### src/rtl/riscv_pkg.sv
// Shared constants and types for the RISC-V front end.
package riscv_pkg;

  localparam int unsigned XLEN             = 32;
  localparam logic [31:0] NOP_INSTR        = 32'h0000_0013;
  localparam logic [31:0] RESET_PC_DEFAULT = 32'h0000_0000;

  typedef enum logic [0:0] {
    IDLE = 1'b0,
    WAIT = 1'b1
  } fetch_state_t;

endpackage

### src/rtl/fetch_unit.sv
// Instruction fetch stage: owns the PC, issues one outstanding imem request at a time
// and presents {instr, pc, pc+4} to decode through a registered valid/ready slot.
module fetch_unit
  import riscv_pkg::*;
#(
  parameter int unsigned DATA_WIDTH = 32,
  parameter int unsigned ADDR_WIDTH = 32,
  parameter logic [ADDR_WIDTH-1:0] RESET_PC = ADDR_WIDTH'(RESET_PC_DEFAULT)
) (
  input  logic                  clk,
  input  logic                  rst_n,
  output logic                  imem_req_o,
  output logic [ADDR_WIDTH-1:0] imem_addr_o,
  input  logic                  imem_rvalid_i,
  input  logic [DATA_WIDTH-1:0] imem_rdata_i,
  input  logic                  PCSrc_i,
  input  logic [ADDR_WIDTH-1:0] PCTarget_i,
  output logic [DATA_WIDTH-1:0] Instr_o,
  output logic [ADDR_WIDTH-1:0] PC_o,
  output logic [ADDR_WIDTH-1:0] PCPlus4_o,
  output logic                  instr_valid_o,
  input  logic                  instr_ready_i,
  output logic                  misalign_o
);

  fetch_state_t          state_q, state_d;
  logic [ADDR_WIDTH-1:0] pc_q;
  logic [ADDR_WIDTH-1:0] pc_plus4;
  logic [ADDR_WIDTH-1:0] target_aligned;
  logic                  kill_q;
  logic                  slot_free;
  logic                  load_slot;

  assign pc_plus4       = pc_q + ADDR_WIDTH'(4);
  assign target_aligned = {PCTarget_i[ADDR_WIDTH-1:2], 2'b00};

  // State, PC, kill flag and IF/ID slot registers.
  always_ff @(posedge clk or negedge rst_n) begin
    if (!rst_n) begin
      state_q       <= IDLE;
      pc_q          <= RESET_PC;
      kill_q        <= 1'b0;
      instr_valid_o <= 1'b0;
      Instr_o       <= DATA_WIDTH'(NOP_INSTR);
      PC_o          <= '0;
      PCPlus4_o     <= '0;
      misalign_o    <= 1'b0;
    end else begin
      state_q    <= state_d;
      misalign_o <= PCSrc_i && (PCTarget_i[1:0] != 2'b00);
      if (PCSrc_i) begin
        // Flush the slot; an in-flight response with no rvalid yet must be dropped later.
        pc_q          <= target_aligned;
        instr_valid_o <= 1'b0;
        kill_q        <= (state_q == WAIT) && !imem_rvalid_i;
      end else begin
        if ((state_q == WAIT) && imem_rvalid_i) begin
          kill_q <= 1'b0;
        end
        if (load_slot) begin
          Instr_o       <= imem_rdata_i;
          PC_o          <= pc_q;
          PCPlus4_o     <= pc_plus4;
          instr_valid_o <= 1'b1;
          pc_q          <= pc_plus4;
        end else if (instr_valid_o && instr_ready_i) begin
          instr_valid_o <= 1'b0;
        end
      end
    end
  end

  // Next-state logic.
  always_comb begin
    state_d   = state_q;
    load_slot = 1'b0;
    case (state_q)
      IDLE: begin
        if (imem_req_o) begin
          state_d = WAIT;
        end
      end
      WAIT: begin
        if (imem_rvalid_i) begin
          state_d   = IDLE;
          load_slot = !kill_q && !PCSrc_i;
        end
      end
      default: state_d = IDLE;
    endcase
  end

  // Request issue: only from IDLE, only into a free slot, never in a redirect cycle.
  always_comb begin
    slot_free   = !instr_valid_o || instr_ready_i;
    imem_req_o  = rst_n && (state_q == IDLE) && slot_free && !PCSrc_i;
    imem_addr_o = pc_q;
  end

endmodule

### config.mk
export PLATFORM = ihp-sg13g2
export DESIGN_NAME = fetch_unit
export DESIGN_NICKNAME = d
export VERILOG_FILES = /design/src/rtl/riscv_pkg.sv /design/src/rtl/fetch_unit.sv
export SDC_FILE = /design/constraint.sdc
export NUM_CORES = 1
export LEC_CHECK = 0
export BUFFER_PORTS_ARGS = -buffer_cell sg13g2_buf_2
export CAP_MARGIN = 20
export CELL_PAD_IN_SITES_DETAIL_PLACEMENT = 0
export CELL_PAD_IN_SITES_GLOBAL_PLACEMENT = 1
export CORE_AREA = 18 18 133 249
export CTS_CLUSTER_SIZE = 5
export DETAILED_ROUTE_END_ITERATION = 7
export DIE_AREA = 0 0 151 267
export PLACE_DENSITY = 0.92
export SETUP_SLACK_MARGIN = 0.3
export SYNTH_ARGS = -nofsm -noshare
export SYNTH_HDL_FRONTEND = slang
export SYNTH_SLANG_ARGS = --single-unit
### constraint.sdc
create_clock -name clk -period 1.69 [get_ports clk]
set_clock_uncertainty 0.1 [all_clocks]
set_input_delay 0.338 -clock clk [delete_from_list [all_inputs] [get_ports clk]]
set_output_delay 0.338 -clock clk [all_outputs]
set_load 0.01 [all_outputs]
Word level (Yosys, flattened, before mapping)
Index checks and enable logic that the tools add are counted.
Widths: inputs -> output; s select.
- $add $sub $neg: 1
- muxes and demuxes: 12
- bitwise gates (word level): 2
- reductions and logical operators: 18
- operators with widths (kind ; number):
    $mux 32 ; 2
    $add 32x3->32 const B ; 1
    $mux 1 ; 9
    $logic_and 1x1->1 ; 8
    $reduce_bool 2->1 ; 3
    $logic_not 1->1 ; 4
    $reduce_bool 3->1 ; 1
    $not 1->1 ; 2
    $pmux 1 s2 ; 1
    $reduce_and 2->1 ; 1
    $logic_or 1x1->1 ; 1
- register bits after elaboration: 132
- output and inout bits: 131

Logic depth before layout (Yosys ltp)
Gate-level depths: netlist of the first run.
- depth after elaboration: 6
- gate-level depth with buffers: 9
- depth with buffers taken out: 5

Least setup slack after synthesis of the first run
No wires, ideal clock.
- path type: flip-flop to flip-flop
- start point: register pc_q[3] (netlist: imem_addr_o[3])
- end point: register PCPlus4_o[24]
- library setup time: 126 ps
- arrival: 1153 ps
- required time: 1464 ps
- path slack: 311 ps
- stages on the path, launching flop included: 10
- path through: dfrbpq_1 buf_8 and4_1 buf_4 nand4_1 buf_2 buf_4 nor4_1 xnor2_1 o21ai_1
- cells in the longest elaborated chain, start to end: 1
- RTL lines (item ; line ; source):
    start, declared ; fetch_unit.sv:27 ; logic [ADDR_WIDTH-1:0] pc_q;
    start signal, assigned ; fetch_unit.sv:53 ; pc_q <= target_aligned;
    start signal, assigned ; fetch_unit.sv:65 ; pc_q <= pc_plus4;
    $add 32x3->32 ; fetch_unit.sv:34 ; assign pc_plus4 = pc_q + ADDR_WIDTH'(4);
    end signal, assigned ; fetch_unit.sv:63 ; PCPlus4_o <= pc_plus4;
    end, declared ; fetch_unit.sv:20 ; output logic [ADDR_WIDTH-1:0] PCPlus4_o,
Every way passes these cells.
A chain may end at the register's enable or synchronous reset.

Final worst setup path of the first run
- start point: register pc_q[3] (netlist: imem_addr_o[3])
- end point: register pc_q[30] (netlist: imem_addr_o[30])
- cells in the longest elaborated chain, start to end: 3
- RTL lines (item ; line ; source):
    $add 32x3->32 ; fetch_unit.sv:34 ;
    $mux 32 ; fetch_unit.sv:60 ; if (load_slot) begin
    $mux 32 ; fetch_unit.sv:51 ; if (PCSrc_i) begin
Every way passes these cells. The select of a mux whose other input is x is not followed.

==> out/results.ini, run 1 <==
[timing]
period_share_pct = 86.0
post-route-min-period_ns = 1.45
hold_violations = 0
drv_fanout = 1
setup_viol = 0
tns_ns = 0
fmaxAchievable_mhz = 688
max-slew-margin-rel_pct = 86.2
max_slew.worst_pin.slew_ns = 0.345
rsz0062_at_grt = true
report.final.slew_viol_count = 0

[clock_network]
cts_root_buffer = buf_8
cts-buffers-inserted = 49
cts_tree = done
cts_htree_levels = 5
clock_path_buffers = 3
clkSinkCount = 126
clk_transition_reported_paths_ns = 0.02
insertion_delay_ns = 0.36

[die]
die_height_um = 267
n_tap_cell = 0
fp-row-count = 60
io_pins = 200
core_um2 = 26000
die-width_um = 151
initial_utilization_pct = 41.2
dieArea_um2 = 40300

[route]
drt_pass1_iterations = 4
wl_metal2_um = 14200
routed_wl_um = 26400
wl_per_cell_um = 30.3
drt_iter0_drc = 300
route.detailed.drc = 0
vias_per_cell = 5.74
vias = 4986
dr_wl_metal4_um = 759
wl_metal3_um = 11400
ant_nets = 0

[setup_path]
crit_path_end_kind = flip-flop
crit_fanout = 4
cp.arrival_ns = 1.59
cp_slowest_cell = and4_2
slowest_delay_ns = 0.23
criticalPathCategory = reg2reg
crit_required_ns = 1.83
critPathLaunchType = flip-flop
cp_cell_sequence = and4_2 > buf_8 > nand3_1 > buf_1 > nor4_2 > xnor2_1 > o21ai_1

[job]
cap_violations = 0

[logic_synthesis]
seq_area_frac_synth_pct = 57.5
synth_cell_types = 30
synth_warnings = 1
synthFlopType = dfrbpq_1
synth_area_um2 = 10700
syn_inst = 548
syn_area_per_cell_um2 = 19.6
synth-seq-cells = 126

[power]
total_power_uw = 11200
power.leakage_uw = 0.818
powerDensity_nw_per_um2 = 756
ir_drop_mv = 10.7

[status]
outcome = finished with violations
failed_checks = max-fanout violations

[place]
io_buffers = 193
gp_routability_congestion = 0.521
dp_hpwl_um = 20100

[global_route]
grt_pass1_wl_um = 37400
antenna_found_initial = 0
grt_pass1_vias = 4994
track_usage_pct = 8.43
grt_overflow_total = 0
grt_max_degree = 17

[hold_path]
hold_path_class = in2reg

[cells_and_area]
n_antenna_cell = 0
syn2layout_area_growth_pct = 37.7
final_net_count = 938
drive_gt1_share_pct = 35.6

==> Yosys cell counts (2+ instances only) <==
master | count | area share [%]
a21oi_1 | 2 | 0.17
and2_1 | 2 | 0.17
and3_1 | 3 | 0.36
and4_1 | 4 | 0.54
buf_1 | 32 | 2.2
buf_2 | 11 | 0.93
buf_4 | 4 | 0.54
buf_8 | 7 | 1.5
dfrbpq_1 | 126 | 58
inv_1 | 13 | 0.66
mux2_1 | 50 | 8.5
nand2_1 | 86 | 5.8
nand2b_1 | 3 | 0.25
nand3_1 | 12 | 1.0
nand4_1 | 10 | 1.0
nor2_1 | 15 | 1.0
nor3_1 | 14 | 1.2
nor4_1 | 9 | 0.91
nor4_2 | 2 | 0.41
o21ai_1 | 74 | 6.3
or2_1 | 4 | 0.34
xnor2_1 | 38 | 5.1
xor2_1 | 20 | 2.7
==> cell usage in the layout, fill, tap and decap left out <==
cell / instances
a21oi_1: 2
a22oi_1: 1
and2_1: 2
and3_1: 3
and4_1: 2
and4_2: 2
buf_1: 94
buf_16: 16
buf_2: 207
buf_4: 11
buf_8: 38
dfrbpq_1: 116
dfrbpq_2: 10
dlygate4sd3_1: 2
inv_1: 15
mux2_1: 50
mux2_2: 1
nand2_1: 84
nand2_2: 3
nand2b_1: 3
nand3_1: 12
nand3b_1: 1
nand4_1: 10
nor2_1: 12
nor2_2: 3
nor3_1: 7
nor3_2: 8
nor4_1: 1
nor4_2: 10
o21ai_1: 74
or2_1: 4
or4_1: 1
tielo: 6
xnor2_1: 38
xor2_1: 20
==> critical path: cells and delay by family (launching register included) <==
| family | cells | cell delay [ns] |
|---|---|---|
| simple gates | 3 | 0.57 |
| buf+inv | 2 | 0.25 |
| flops | 1 | 0.19 |
| xor+xnor | 1 | 0.14 |
| compound gates | 1 | 0.07 |
==> what timing repair did <==
item | CTS | global route
gates resized for setup | 23 | 40
pin swaps | 11 | 20
cloned | 0 | 0
endpoints found under the setup margin | 45 | 55
hold buffers | 2 | 0
setup buffers | 9 | 25
hold endpoints to repair | 2 | 0
==> per-layer routing <==
metal	global-route usage, %	share of wire, %
Metal4	0.119	2.9
Metal3	12.8	43
Metal2	21.5	54
Metal5	0	0
==> cell type report <==
cell class	instances	area, um^2
Clock buffer	49	1500
Clock inverter	2	10.9
Fill cell	1380	11200
Inverter	13	70.8
Multi-Input combinational cell	354	4080
Sequential cell	126	6190
Tie cell	6	43.5
Timing Repair Buffer	319	2870
==> metrics by stage <==
| step | util (%) | cell area (um^2) | worst slack (ns) | std cells | hold slack (ns) |
|---|---|---|---|---|---|
| detailed placement | 48.6 | 12600 | 0.0779 | 782 | 0.175 |
| finish | 56.8 | 14800 | 0.237 | 869 | 0.0410 |
| CTS | 55.2 | 14400 | 0.279 | 844 | 0.0150 |
| global placement | 48.6 | 12600 | 0.128 | 782 | 0.172 |
| floorplan | - | 10800 | 0.311 | 553 | 0.163 |
| global route | 56.8 | 14800 | 0.187 | 869 | 0.00164 |
==> state kept, by name, indices dropped and copies added (netlist names) <==
signal and cells:
misalign_o 1, Instr_o 32, state_q 1, imem_addr_o 30, PC_o 30, PCPlus4_o 30
kill_q 1, instr_valid_o 1
==> path summary, 6_finish.rpt <==
path                                            startpoint                     endpoint  slack [ns]  cells after the start
worst max-delay path            imem_addr_o[3]$_DFFE_PN0P_  imem_addr_o[30]$_DFFE_PN0P_        0.24                      7
worst min-delay path                        PCTarget_i[30]  imem_addr_o[30]$_DFFE_PN0P_        0.04                      3
worst max register to register  imem_addr_o[3]$_DFFE_PN0P_  imem_addr_o[30]$_DFFE_PN0P_        0.24                      7
worst min register to register    PCPlus4_o[4]$_DFFE_PN0P_     PCPlus4_o[4]$_DFFE_PN0P_        0.18                      2
max in group asynchronous                            rst_n         PC_o[19]$_DFFE_PN0P_        0.79                      3
min in group asynchronous                            rst_n   imem_addr_o[5]$_DFFE_PN0P_        0.16                      1
==> cell families (layout without fill, tap and decap cells) <==
logic type	Yosys count	in the layout	synth area share (%)
AO/OA/AOI/OAI	77	77	6.53
buffers and inverters	67	383	5.84
XOR/XNOR	58	58	7.85
AND/OR/NAND/NOR	168	168	13.5
other	1	6	0.0677
multiplexers	51	51	8.64
flip-flops	126	126	57.5
==> report_power, final <==
group	total [uW]	switching, uW	internal (uW)
combinational	1740	854	884
sequential	5510	306	5200
clock	3920	1120	2800
Power figures use the tool's default switching activity.
==> run 2, diff against run 1 <==
--- a/config.mk
+++ b/config.mk
@@ -13,6 +13,7 @@
 export CTS_CLUSTER_SIZE = 5
 export DETAILED_ROUTE_END_ITERATION = 7
 export DIE_AREA = 0 0 151 267
+export MAX_ROUTING_LAYER = Metal4
 export PLACE_DENSITY = 0.92
 export SETUP_SLACK_MARGIN = 0.3
 export SYNTH_ARGS = -nofsm -noshare
==> out/results.ini, run 2 (synthesis results as in run 1) <==
[setup_path]
crit_fanout = 4  ; unchanged
critPathLaunchType = flip-flop
cp_slowest_cell = and4_2
cp.arrival_ns = 1.57  ; -0.02 ns
criticalPathCategory = reg2reg
slowest_delay_ns = 0.23  ; about the same
reg2reg_slack_ns = 0.26  ; +0.02 ns
crit_buf_inv = 2  ; unchanged
crit_required_ns = 1.83  ; about the same
crit_path_end_kind = flip-flop
cp_cell_sequence = and4_2 > buf_8 > nand3_1 > buf_1 > nor4_2 > xnor2_1 > o21ai_1
cp_top_family = simple AND/OR/NAND/NOR gates

[die]
dieArea_um2 = 40300  ; unchanged
core_um2 = 26000  ; unchanged
die_height_um = 267  ; unchanged
die-width_um = 151  ; unchanged
initial_utilization_pct = 41.2  ; unchanged
fp-row-count = 60  ; unchanged
io_pins = 200  ; unchanged
n_tap_cell = 0  ; unchanged

[cells_and_area]
fill_cells = 1382  ; +0.14%
final_net_count = 938  ; unchanged
final_cells = 869  ; unchanged
ff_latch_area_um2 = 6190  ; unchanged
layout_common_cells = buf_2, dfrbpq_1, buf_1
syn2layout_area_growth_pct = 37.7  ; unchanged
multi_input_area_um2 = 4080  ; unchanged
n_antenna_cell = 0  ; unchanged
drive_gt1_share_pct = 35.6  ; unchanged
regMostFlops = Instr_o
largest_reg_flops = 32  ; unchanged
fin_util_pct = 56.8  ; unchanged
final_common_cell = buf_2

[timing]
tns_ns = 0  ; unchanged
max-slew-margin-rel_pct = 85.7  ; -0.58 points
setup_viol = 0  ; unchanged
rsz0062_at_grt = true
max_slew.worst_pin.slew_ns = 0.360  ; +0.0146 ns
hold_violations = 0  ; unchanged
post-route-min-period_ns = 1.43  ; -0.0197 ns
fmaxAchievable_mhz = 698  ; +1.4%
drv_fanout = 1  ; unchanged
fin_worst_hold_slack_ns = 0.0415  ; +0.000444 ns
report.final.slew_viol_count = 0  ; unchanged
period_share_pct = 84.8  ; -1.2 points
setup_ws_ns = 0.257  ; +0.0197 ns

[route]
vias = 4937  ; -0.98%
wl_per_cell_um = 30.4  ; +0.27%
routed_wl_um = 26400  ; +0.27%
drt_iter0_drc = 254  ; -15%
route.detailed.drc = 0  ; unchanged
wl_metal3_um = 11400  ; about the same
vias_per_cell = 5.68  ; -0.98%
wl_metal2_um = 14200  ; +0.18%
drt_pass1_iterations = 4  ; unchanged
dr_wl_metal4_um = 809  ; +6.6%
top_layer_used = Metal4
ant_nets = 0  ; unchanged

[power]
intPower_uw = 8890  ; about the same
switching_share_pct = 20.4  ; about the same
switchingPower_uw = 2280  ; about the same
combPwrFrac_pct = 15.5  ; about the same
powerDensity_nw_per_um2 = 756  ; about the same
clockPowerShare_pct = 35.1  ; about the same
p_seq_share_pct = 49.3  ; about the same
power.leakage_uw = 0.818  ; about the same
ir_drop_mv = 10.7  ; about the same

[status]
failed_checks = max-fanout violations
outcome = finished with violations

[clock_network]
cts_tree = done
clkSinkCount = 126  ; unchanged
insertion_delay_ns = 0.36  ; about the same
cts_root_buffer = buf_8
cts-buffers-inserted = 49  ; unchanged
cts_htree_levels = 5  ; unchanged
clock_path_buffers = 3  ; unchanged
clk_transition_reported_paths_ns = 0.02  ; about the same

[global_route]
antenna_found_initial = 0  ; unchanged
grt_overflow_total = 0  ; unchanged
grt_pass1_vias = 5029  ; +0.70%
grt_max_degree = 17  ; unchanged
track_usage_pct = 11.6  ; +3.1 points
grt_pass1_wl_um = 37400  ; about the same

[place]
gp_routability_congestion = 0.652  ; +25%
post-place-ws_ns = 0.0779  ; unchanged
dp.cells = 782  ; unchanged
io_buffers = 193  ; unchanged
dp_hpwl_um = 20100  ; unchanged

[job]
cap_violations = 0  ; unchanged

[hold_path]
hold_path_class = in2reg

## run 2: cell counts in the layout (fill, tap and decap cells not counted)
No cell type changed its count.
## run 2: final timing paths
kind | start | to | cells after the start
setup / recovery | imem_addr_o[3]$_DFFE_PN0P_ | imem_addr_o[30]$_DFFE_PN0P_ | 7
hold / removal | PCTarget_i[30] | imem_addr_o[30]$_DFFE_PN0P_ | 3
setup reg to reg | imem_addr_o[3]$_DFFE_PN0P_ | imem_addr_o[30]$_DFFE_PN0P_ | 7
hold reg to reg | PCPlus4_o[4]$_DFFE_PN0P_ | PCPlus4_o[4]$_DFFE_PN0P_ | 2
max in group asynchronous | rst_n | PC_o[19]$_DFFE_PN0P_ | 3
min in group asynchronous | rst_n | imem_addr_o[5]$_DFFE_PN0P_ | 1
## run 2: final cells by class
cell class | count | area share [%]
multi-input cells | 354 | 27.6
inverters | 13 | 0.479
flip-flops and latches | 126 | 41.9
repair buffers | 319 | 19.4
clock buffers | 49 | 10.2
tie cells | 6 | 0.295
clock inverters | 2 | 0.0737
## run 2: what timing repair did
action | 4_1_cts | 5_1_grt
hold buffers | 2 | 0
setup buffers | 9 | 25
hold endpoints to repair | 2 | 0
endpoints found under the setup margin | 45 | 55
gates resized for setup | 23 | 40
pin swaps | 11 | 20
## run 2: stage by stage
step	area, um^2	total power (uW)
after global placement	12600	7190
after floorplan	10800	6250
after detailed placement	12600	7240
final	14800	11200
after global routing	14800	11600
after CTS	14400	11200
## run 2: power by group through the flow
| stage | combinational (uW) | sequential (uW) | clock (uW) |
|---|---|---|---|
| 2_1_floorplan | 601 | 5650 | 0 |
| 3_3_place_gp | 1680 | 5510 | 0 |
| 3_5_place_dp | 1710 | 5530 | 0 |
| 4_1_cts | 1740 | 5520 | 3950 |
| 5_1_grt | 1900 | 5580 | 4100 |
| 6_report | 1740 | 5510 | 3920 |
## run 2: metal layers
metal | vias up | GRT usage [%]
Metal4 | 0 | 0.346
Metal1 | 2588 | -
Metal2 | 2254 | 21.3
Metal5 | - | -
Metal3 | 95 | 12.7
## run 2: worst reg2reg max path, stage delays in order (launching register included)
cell and delay, ns:
dfrbpq_2 0.19, and4_2 0.23, buf_8 0.10, nand3_1 0.15
buf_1 0.15, nor4_2 0.18, xnor2_1 0.14, o21ai_1 0.07
==> run 3, diff against run 2 <==
--- a/config.mk
+++ b/config.mk
@@ -9,12 +9,12 @@
 export CAP_MARGIN = 20
 export CELL_PAD_IN_SITES_DETAIL_PLACEMENT = 0
 export CELL_PAD_IN_SITES_GLOBAL_PLACEMENT = 1
-export CORE_AREA = 18 18 133 249
+export CORE_AREA = 18 18 138 260
 export CTS_CLUSTER_SIZE = 5
 export DETAILED_ROUTE_END_ITERATION = 7
-export DIE_AREA = 0 0 151 267
+export DIE_AREA = 0 0 156 278
 export MAX_ROUTING_LAYER = Metal4
-export PLACE_DENSITY = 0.92
+export PLACE_DENSITY = 0.89
 export SETUP_SLACK_MARGIN = 0.3
 export SYNTH_ARGS = -nofsm -noshare
 export SYNTH_HDL_FRONTEND = slang
==> constraint.sdc (replaced) <==
create_clock -name clk -period 1.3 [get_ports clk]
set_clock_uncertainty 0.1 [all_clocks]
set_input_delay 0.26 -clock clk [delete_from_list [all_inputs] [get_ports clk]]
set_output_delay 0.26 -clock clk [all_outputs]
set_load 0.01 [all_outputs]
==> out/results.ini, run 3 (synthesis results as in run 1) <==
[global_route]
grt_overflow_total = 0  ; unchanged
grt_max_degree = 17  ; unchanged
track_usage_pct = 13.4  ; +1.8 points
antenna_found_initial = 0  ; unchanged
grt_pass1_vias = 6180  ; +23%
grt_pass1_wl_um = 46500  ; +24%

[cells_and_area]
final_area_um2 = 20100  ; +36%
layout_common_cells = buf_1, buf_8, buf_2
ff_latch_area_um2 = 6310  ; +1.8%
n_antenna_cell = 0  ; unchanged
final_cells = 1136  ; +31%
multi_input_area_um2 = 4220  ; +3.3%
final_net_count = 1199  ; +28%
fill_cells = 1103  ; -20%
regMostFlops = Instr_o
drive_gt1_share_pct = 42.7  ; +7.1 points
syn2layout_area_growth_pct = 87.5
final_common_cell = buf_1
largest_reg_flops = 32  ; unchanged

[timing]
hold_violations = 0  ; unchanged
post-route-min-period_ns = 1.41  ; -0.0211 ns
period_share_pct = 109  ; +24 points
fmaxAchievable_mhz = 708  ; +1.5%
max-slew-margin-rel_pct = 89.8  ; +4.2 points
max_slew.worst_pin.slew_ns = 0.256  ; -0.104 ns
report.final.slew_viol_count = 0  ; unchanged
rsz0062_at_grt = true
setup_viol = 83  ; +83
setup_ws_ns = -0.112  ; -0.369 ns
drv_fanout = 1  ; unchanged

[setup_path]
critPathLaunchType = flip-flop
cp_common_cell = buf_2
cp_cell_sequence = buf_2 > nand4_1 > buf_4 > nor3_2 > buf_2 > nand2_2 > xor2_1 > o21ai_1
r2r-end = imem_addr_o[13]$_DFFE_PN0P_
crit_required_ns = 1.42  ; -0.41 ns
reg2reg_depth = 8  ; +1
crit_buf_inv = 3  ; +1
criticalPathCategory = reg2reg
cp_top_family = buffers and inverters
crit_path_end_kind = flip-flop
crit_fanout = 5  ; +1
reg2reg_slack_ns = -0.11  ; -0.37 ns
cp_slowest_cell = dfrbpq_2
slowest_delay_ns = 0.18  ; -0.05 ns
cp.arrival_ns = 1.53  ; -0.04 ns
worstReg2RegStart = imem_addr_o[2]$_DFFE_PN0P_

[clock_network]
cts-buffers-inserted = 49  ; unchanged
cts_root_buffer = buf_8
cts_htree_levels = 5  ; unchanged
clkSinkCount = 126  ; unchanged
cts_tree = done
insertion_delay_ns = 0.37  ; about the same
clk_transition_reported_paths_ns = 0.03  ; about the same
clock_path_buffers = 3  ; unchanged

[route]
route.detailed.drc = 0  ; unchanged
top_layer_used = Metal4
routed_wl_um = 34200  ; +29%
ant_nets = 0  ; unchanged
vias_per_cell = 5.57  ; -1.9%
drt_pass1_iterations = 5  ; +1
dr_wl_metal4_um = 1460  ; +80%
wl_metal3_um = 13600  ; +19%
wl_metal2_um = 19100  ; +34%
vias = 6330  ; +28%
wl_per_cell_um = 30.1  ; -1.1%
drt_iter0_drc = 414  ; +63%

[hold_path]
hold_depth = 4  ; +1
hold_start = instr_ready_i
whs_endpoint = instr_valid_o$_DFFE_PN0P_
hold_path_class = in2reg

[die]
core_um2 = 28500  ; +9.4%
initial_utilization_pct = 37.7  ; -3.5 points
die-width_um = 156  ; +3.3%
fp-row-count = 63  ; +5.0%
io_pins = 200  ; unchanged
die_height_um = 278  ; +4.1%
dieArea_um2 = 43400  ; +7.6%
n_tap_cell = 0  ; unchanged

[power]
powerDensity_nw_per_um2 = 832  ; +10%
combPwrFrac_pct = 24.5  ; +9.0 points
p_seq_share_pct = 44.0  ; -5.3 points
power.leakage_uw = 0.789  ; -3.5%
clockPowerShare_pct = 31.4  ; -3.7 points
intPower_uw = 13100  ; +48%
switchingPower_uw = 3620  ; +59%
switching_share_pct = 21.6  ; +1.2 points
ir_drop_mv = 13.7  ; +29%

[place]
io_buffers = 193  ; unchanged
dpl_cell_area_um2 = 13400  ; +6.2%
dp_hpwl_um = 20700  ; +3.1%
dp.cells = 825  ; +5.5%
post-place-ws_ns = -0.104  ; -0.182 ns
gp_routability_congestion = 0.672  ; +3.1%

[status]
outcome = finished with violations
failed_checks = max-fanout violations, negative setup slack

[job]
cap_violations = 0  ; unchanged

## run 3: per-layer routing
layer	global-route usage, %	up-vias
Metal1	-	3127
Metal2	25.6	2990
Metal3	13.7	213
Metal4	0.672	0
Metal5	-	-
## run 3: repair_timing
item | 4_1_cts | 5_1_grt
setup buffers | 136 | 54
resized for setup | 217 | 106
hold buffers | 64 | 0
pin swaps | 60 | 43
hold endpoints to repair | 63 | 0
endpoints found under the setup margin | 246 | 248
## run 3: layout make-up
class	instances	share of cell area [%]
repair buffers	580	39.3
clock inverters	2	0.0541
clock buffers	55	7.70
flip-flops and latches	126	31.3
multi-input cells	354	21.0
tie cells	6	0.217
inverters	13	0.424
## run 3: worst max path at each step
stage	depth (start not counted)	start	slack (ns)	end
2_1_floorplan	7	imem_addr_o[2]$_DFFE_PN0P_	-0.009	imem_addr_o[31]$_DFFE_PN0P_
3_3_place_gp	8	imem_addr_o[3]$_DFFE_PN0P_	-0.06	imem_addr_o[27]$_DFFE_PN0P_
3_5_place_dp	7	imem_addr_o[3]$_DFFE_PN0P_	-0.10	PCPlus4_o[24]$_DFFE_PN0P_
4_1_cts	7	imem_addr_o[5]$_DFFE_PN0P_	-0.06	PCPlus4_o[24]$_DFFE_PN0P_
5_1_grt	7	imem_addr_o[5]$_DFFE_PN0P_	-0.18	PCPlus4_o[30]$_DFFE_PN0P_
6_report	8	imem_addr_o[2]$_DFFE_PN0P_	-0.11	imem_addr_o[13]$_DFFE_PN0P_
## run 3: power groups by stage
stage	clock network, uW	logic [uW]	registers (uW)
2_1_floorplan	0	852	7360
3_3_place_gp	0	2280	7150
3_5_place_dp	0	2320	7170
4_1_cts	5220	3400	7180
5_1_grt	5500	4410	7450
6_report	5260	4110	7370
## run 3: stage by stage
stage | TNS [ns] | total power (uW) | util, % | hold slack [ns]
finish | -2.22 | 16700 | 70.7 | 0.0813
detailed placement | -3.79 | 9490 | 47.2 | 0.175
global route | -8.83 | 17400 | 70.7 | 0.0715
global placement | -2.79 | 9430 | 47.2 | 0.172
CTS | -0.382 | 15800 | 65.9 | 0.0525
floorplan | -0.0254 | 8210 | - | 0.162
## run 3: worst register-to-register path, stage by stage (launching register included)
cell      delay (ns)
dfrbpq_2        0.18
buf_2           0.08
nand4_1         0.13
buf_4           0.13
nor3_2          0.16
buf_2           0.14
nand2_2         0.05
xor2_1          0.12
o21ai_1         0.17
